### config.mk
export PLATFORM = ihp-sg13g2
export DESIGN_NAME = program_loader_flat
export DESIGN_NICKNAME = d
export VERILOG_FILES = /design/src/rtl/program_loader_if.sv /design/src/rtl/program_loader.sv /design/src/flat_wrapper.sv
export SDC_FILE = /design/constraint.sdc
export NUM_CORES = 1
export LEC_CHECK = 0
export ABC_AREA = 1
export BUFFER_PORTS_ARGS = -buffer_cell sg13g2_buf_2
export CAP_MARGIN = 20
export CELL_PAD_IN_SITES_DETAIL_PLACEMENT = 0
export CELL_PAD_IN_SITES_GLOBAL_PLACEMENT = 1
export CORE_MARGIN = 20
export CORE_UTILIZATION = 41
export CTS_CLUSTER_DIAMETER = 150
export DETAILED_ROUTE_END_ITERATION = 8
export PLACE_DENSITY = 0.84
export REMOVE_ABC_BUFFERS = 1
export SYNTH_ARGS = -nofsm -noshare
export SYNTH_HDL_FRONTEND = slang
export SYNTH_SLANG_ARGS = --single-unit
### constraint.sdc
create_clock -name clk -period 2.12 [get_ports clk]
set_input_delay 0.212 -clock clk [delete_from_list [all_inputs] [get_ports clk]]
set_output_delay 0.212 -clock clk [all_outputs]
set_load 0.1 [all_outputs]
### src/rtl/program_loader_if.sv
// -----------------------------------------------------------------------------
// program_loader_if
//   Bundles the image byte stream (valid/ready) and the instruction-memory
//   write port used by program_loader.
//
//   Signals:
//     in_data   image byte from the upstream source
//     in_valid  in_data is valid
//     in_ready  loader accepts a byte this cycle
//     mem_we    memory write strobe
//     mem_addr  memory write address
//     mem_wdata memory write data
//
//   Modports:
//     master  loader side: consumes the stream, drives the memory port
//     slave   environment side: drives the stream, observes the memory port
// -----------------------------------------------------------------------------
interface program_loader_if #(
    parameter int ADDR_WIDTH = 5,
    parameter int DATA_WIDTH = 8
);
    logic [DATA_WIDTH-1:0] in_data;
    logic                  in_valid;
    logic                  in_ready;
    logic                  mem_we;
    logic [ADDR_WIDTH-1:0] mem_addr;
    logic [DATA_WIDTH-1:0] mem_wdata;

    modport master (
        input  in_data,
        input  in_valid,
        output in_ready,
        output mem_we,
        output mem_addr,
        output mem_wdata
    );

    modport slave (
        output in_data,
        output in_valid,
        input  in_ready,
        input  mem_we,
        input  mem_addr,
        input  mem_wdata
    );
endinterface

### src/rtl/program_loader.sv
// -----------------------------------------------------------------------------
// program_loader
//   Streams a program image into the CPU instruction/data memory starting at
//   address 0, pulses the CPU reset, releases the CPU, waits for halt and
//   reports completion together with the number of cycles the CPU ran.
//
//   Ports:
//     clk        rising-edge clock shared with the CPU
//     rst        asynchronous active-low reset
//     bus        stream + memory write port (program_loader_if.master)
//     start      one-cycle request to load and run a program
//     abort      forces a return to IDLE from any state
//     load_len   image byte count, legal 1..2**ADDR_WIDTH, sampled on start
//     cpu_rst    active-high reset to the CPU
//     cpu_halt   CPU halt flag (only observed while running)
//     busy       high while loading, resetting the CPU or running
//     done       high once the CPU has halted
//     err        one-cycle pulse when start carries an illegal load_len
//     run_cycles clock edges spent running, saturating at 16'hFFFF
// -----------------------------------------------------------------------------
module program_loader #(
    parameter int ADDR_WIDTH = 5,
    parameter int DATA_WIDTH = 8,
    parameter int RST_HOLD   = 2
) (
    input  logic                  clk,
    input  logic                  rst,
    program_loader_if.master      bus,
    input  logic                  start,
    input  logic                  abort,
    input  logic [ADDR_WIDTH:0]   load_len,
    output logic                  cpu_rst,
    input  logic                  cpu_halt,
    output logic                  busy,
    output logic                  done,
    output logic                  err,
    output logic [15:0]           run_cycles
);

    localparam int LW    = ADDR_WIDTH + 1;
    localparam int DEPTH = 2 ** ADDR_WIDTH;
    localparam int HW    = (RST_HOLD > 1) ? $clog2(RST_HOLD) : 1;

    localparam logic [LW-1:0] MAX_LEN   = LW'(DEPTH);
    localparam logic [HW-1:0] HOLD_LAST = HW'(RST_HOLD - 1);

    localparam logic [2:0] S_IDLE    = 3'd0;
    localparam logic [2:0] S_LOAD    = 3'd1;
    localparam logic [2:0] S_RST_CPU = 3'd2;
    localparam logic [2:0] S_RUN     = 3'd3;
    localparam logic [2:0] S_HALTED  = 3'd4;

    logic [2:0]    state;
    logic [LW-1:0] len_q;
    // One bit wider than the address so a full-depth image can be counted.
    logic [LW-1:0] byte_cnt;
    logic [HW-1:0] hold_cnt;
    logic [15:0]   run_cnt;
    logic          err_q;

    logic          len_ok;
    logic          handshake;
    logic          last_byte;

    function automatic logic [15:0] sat_inc(input logic [15:0] v);
        return (v == 16'hFFFF) ? v : v + 16'd1;
    endfunction

    assign len_ok    = (load_len != '0) && (load_len <= MAX_LEN);
    assign handshake = bus.in_valid && (state == S_LOAD);
    assign last_byte = ((byte_cnt + LW'(1)) == len_q);

    // The write strobe is combinational so a byte lands in memory in the
    // very cycle it is accepted, including an abort cycle.
    assign bus.in_ready  = (state == S_LOAD);
    assign bus.mem_we    = handshake;
    assign bus.mem_addr  = byte_cnt[ADDR_WIDTH-1:0];
    assign bus.mem_wdata = bus.in_data;

    // The CPU is held in reset everywhere except while running and halted;
    // keeping it released in HALTED leaves it parked on its halt.
    assign cpu_rst    = !((state == S_RUN) || (state == S_HALTED));
    assign busy       = (state == S_LOAD) || (state == S_RST_CPU) || (state == S_RUN);
    assign done       = (state == S_HALTED);
    assign err        = err_q;
    assign run_cycles = run_cnt;

    always_ff @(posedge clk or negedge rst) begin
        if (!rst) begin
            state    <= S_IDLE;
            len_q    <= '0;
            byte_cnt <= '0;
            hold_cnt <= '0;
            run_cnt  <= '0;
            err_q    <= 1'b0;
        end else begin
            err_q <= 1'b0;
            if (abort) begin
                // run_cnt deliberately keeps its value across an abort.
                state    <= S_IDLE;
                byte_cnt <= '0;
            end else begin
                case (state)
                    S_IDLE, S_HALTED: begin
                        if (start) begin
                            if (len_ok) begin
                                len_q    <= load_len;
                                byte_cnt <= '0;
                                run_cnt  <= '0;
                                state    <= S_LOAD;
                            end else begin
                                err_q <= 1'b1;
                            end
                        end
                    end
                    S_LOAD: begin
                        if (handshake) begin
                            byte_cnt <= byte_cnt + LW'(1);
                            if (last_byte) begin
                                hold_cnt <= '0;
                                state    <= S_RST_CPU;
                            end
                        end
                    end
                    S_RST_CPU: begin
                        if (hold_cnt == HOLD_LAST) begin
                            state <= S_RUN;
                        end else begin
                            hold_cnt <= hold_cnt + HW'(1);
                        end
                    end
                    S_RUN: begin
                        // The halting edge itself is not counted.
                        if (cpu_halt) begin
                            state <= S_HALTED;
                        end else begin
                            run_cnt <= sat_inc(run_cnt);
                        end
                    end
                    default: begin
                        state <= S_IDLE;
                    end
                endcase
            end
        end
    end

endmodule
### src/flat_wrapper.sv
// flat-port wrapper written by rule: the top's interface ports become plain ports
module program_loader_flat 
#(
    parameter int ADDR_WIDTH = 5,
    parameter int DATA_WIDTH = 8,
    parameter int RST_HOLD   = 2
)
  (clk, rst, start, abort, load_len, cpu_rst, cpu_halt, busy, done, err, run_cycles, bus_in_data, bus_in_valid, bus_in_ready, bus_mem_we, bus_mem_addr, bus_mem_wdata);
  program_loader_if #(.ADDR_WIDTH(ADDR_WIDTH), .DATA_WIDTH(DATA_WIDTH)) bus_i ();
  input  logic clk;
  input  logic rst;
  input  logic start;
  input  logic abort;
  input  logic [ADDR_WIDTH:0] load_len;
  output logic cpu_rst;
  input  logic cpu_halt;
  output logic busy;
  output logic done;
  output logic err;
  output logic [15:0] run_cycles;
  input wire logic [$bits(bus_i.in_data)-1:0] bus_in_data;
  input wire logic [$bits(bus_i.in_valid)-1:0] bus_in_valid;
  output wire logic [$bits(bus_i.in_ready)-1:0] bus_in_ready;
  output wire logic [$bits(bus_i.mem_we)-1:0] bus_mem_we;
  output wire logic [$bits(bus_i.mem_addr)-1:0] bus_mem_addr;
  output wire logic [$bits(bus_i.mem_wdata)-1:0] bus_mem_wdata;
  assign bus_i.in_data = bus_in_data;
  assign bus_i.in_valid = bus_in_valid;
  assign bus_in_ready = bus_i.in_ready;
  assign bus_mem_we = bus_i.mem_we;
  assign bus_mem_addr = bus_i.mem_addr;
  assign bus_mem_wdata = bus_i.mem_wdata;
  program_loader #(.ADDR_WIDTH(ADDR_WIDTH), .DATA_WIDTH(DATA_WIDTH), .RST_HOLD(RST_HOLD)) u_core (.clk(clk), .rst(rst), .bus(bus_i), .start(start), .abort(abort), .load_len(load_len), .cpu_rst(cpu_rst), .cpu_halt(cpu_halt), .busy(busy), .done(done), .err(err), .run_cycles(run_cycles));
endmodule
==> metrics <==
TritonCTS Buffers 9; vias in the first global route about 1700; worst stage delay on the critical path approximately 0.23 ns; wire length per cell ~21 um; CTS tree built; Slew HR 86.6%; largest family of logic cells by synthesized area simple AND/OR/NAND/NOR gates; Synth Instances 264; top-area cell type share of the netlist area 45.3%; maximum vdd drop approximately 13 mV; CTS H-tree lvls 3; top post-synthesis cells by area dfrbpq_1 (45%), nand2_1 (8.9%), nor2_1 (7.3%); first-pass GRT wire length approximately 11 mm; initial antenna violation count 0; fraction of layout cells with a size suffix above 1 roughly a fifth; DRT antenna net count 0; DR vias/cell between 5 and 6; CP required roughly 2.2 ns; Setup Skew ~0.006 ns; antenna cells 0; Hold WC Path Type in2reg; sequential cell area 1620 um2; Simple-Gate Fraction of Synth Area between 30% and 40%; sequential share of power 53.5%; nets between 300 and 400; largest net degree at the start of global routing 9; CP cell instances nand2_2, nor3_2, nand4_1, nor3_2, nand4_1, buf_2, nor3_2, nand3_1, nand2_1, nand2_2, nand2_2, buf_1, nand2_1, nand2_1; Slew @ Worst Pin 0.337 ns; GRT Total Usage about 5.3%; post-synthesis xor/xnor area fraction about 4.1%; drt first-iter violations 90; worst skew pair latency ~0.22 ns; Final Util 50.1%; CTS max path bufs 2; Worst setup SP type register; Synth Cell Area around 3600 um2; top_reg_cell synth dfrbpq_1; Multi-input gate area between 1500 and 2000 um2; final WL ~6.6 mm; post-DP HPWL just over 5 mm; starting density of the core 44.1%; area added between synthesis and finish 13.5%; width of the die ~130 um; syn_area_per_cell roughly 14 um2; Hold Fails Final Rpt 0; sequential fraction of the synthesis area 45.3%; PD cells about 480 nW/um2; Worst Path Max Fanout 7; Crit. End Element register; iteration count of the initial detailed-routing pass 4; count leader, synth nand2_1; Compound-Gate Fraction of Synth Area approximately 5%; drt drc 0; Synth cell types 22; leak pwr approximately 260 nW; CP Class reg2reg; Post-CTS Resized 0; mux cell area share after synthesis 1.52%; max-fanout violation count 0; hold buffer count at CTS 0; top post-synthesis cells by count nand2_1 (44), inv_1 (36), nor2_1 (36); Yosys warning count 1; # rows 23; core footprint 8100 um2; RSZ-0062 raised after global routing false; min Tclk post-route between 1.5 and 2 ns; vias approximately 1700; Tcrit/Tclk final 88.7%; chip height between 100 and 150 um; Final Total Pwr 1.93 mW; largest area contributor in the synthesized netlist dfrbpq_1; max-cap viol count 0; FF+latch count, synth 33; Clock power frac 16.9%; post-CTS setup buffer count 0; sw frac approximately 32%; Arr. time, crit path roughly 2.0 ns; total congestion overflow 0; clock transition at the registers of the reported paths around 0.040 ns; Logic pwr share between 20% and 30%; Boundary Pins 55; fillcell total a little under 500; setup tns final 0 ns; GPL Wtd Cong approximately 0.5; die area between 15000 and 20000 um2; Psw just over 0.6 mW; Tapcells 0; Max Fclk approximately 530 MHz; outcome finished clean; # clock sinks 33; Slew Limit Fails 0; # port buffers 38; Worst path slowest cell dfrbpq_1; Internal approximately 1.3 mW; Clock Root Buffer buf_4; Final setup viols 0
[stage by stage]
stage                     hold slack [ns]  instances  instance area [um2]  worst slack, ns
after detailed placement            0.291        297                 3870            0.216
after CTS                           0.158        313                 4040            0.201
after global routing                0.162        315                 4060           0.0538
after global placement              0.288        297                 3870            0.321
after floorplan                     0.276        245                 3420           -0.205
final                               0.171        315                 4060            0.240
[cell families after synthesis]
group	count (synthesis)
flip-flops	33
XOR/XNOR	10
AND/OR/NAND/NOR	144
AO/OA/AOI/OAI	19
buffers and inverters	55
multiplexers	3
[worst paths after layout]
check	slack, ns	cells past startpoint	startpoint	to
max	0.24	14	u_core.run_cycles[0]$_DFFE_PN0P_	u_core.run_cycles[1]$_DFFE_PN0P_
min	0.17	3	load_len[2]	u_core.len_q[2]$_DFFE_PN0P_
max reg2reg	0.24	14	u_core.run_cycles[0]$_DFFE_PN0P_	u_core.run_cycles[1]$_DFFE_PN0P_
min reg2reg	0.30	2	u_core.len_q[0]$_DFFE_PN0P_	u_core.len_q[0]$_DFFE_PN0P_
max in group asynchronous	1.37	3	rst	u_core.run_cycles[6]$_DFFE_PN0P_
min in group asynchronous	0.22	1	rst	u_core.hold_cnt$_DFFE_PN0P_
[registers in the layout, summed over array words and instances (netlist names)]
| register | flops |
|---|---|
| u_core.hold_cnt | 1 |
| u_core.err | 1 |
| u_core.state | 3 |
| u_core.len_q | 6 |
| u_core.run_cycles | 16 |
| u_core.byte_cnt | 6 |
[layout by cell type, fill, tap and decap left out, drive strengths merged, types with 4 or more instances in the layout]
cell    Yosys  layout
xnor2      10      10
nand2      57      57
a21oi       4       4
nor3       20      20
nor2       36      36
nand3      21      21
o21ai      13      13
inv        36      43
buf        19      63
dfrbpq     33      33
[power by group through the flow]
| stage | sequential (mW) | clock, mW | combinational, mW |
|---|---|---|---|
| final | 1.04 | 0.327 | 0.571 |
| after global routing | 1.04 | 0.363 | 0.620 |
| after CTS | 1.04 | 0.339 | 0.574 |
| after detailed placement | 1.05 | 0 | 0.572 |
| after global placement | 1.05 | 0 | 0.566 |
| after floorplan | 1.09 | 0 | 0.380 |
[worst max-delay path, delay by kind of cell, from the launching register on]
| kind | cells | cell delay [ns] |
|---|---|---|
| AND/OR/NAND/NOR | 12 | 1.26 |
| buffers and inverters | 2 | 0.27 |
| flip-flops | 1 | 0.23 |
[cell type report]
type / count / area share (%)
clock buffer: 9 / 3.22
clock inverter: 7 / 0.940
inverter: 36 / 4.83
multi-input combinational: 176 / 39.6
sequential: 33 / 39.9
timing repair buffer: 54 / 11.6
[metal layers]
layer	wire length (um)	GRT usage, %	up-vias	share of wire (%)
Metal5	0	0	-	0
Metal4	62	0	0	0.93
Metal3	2860	8.43	12	43
Metal2	3710	13.5	776	56
Metal1	-	-	952	-
(Power assumes the default switching activity.)
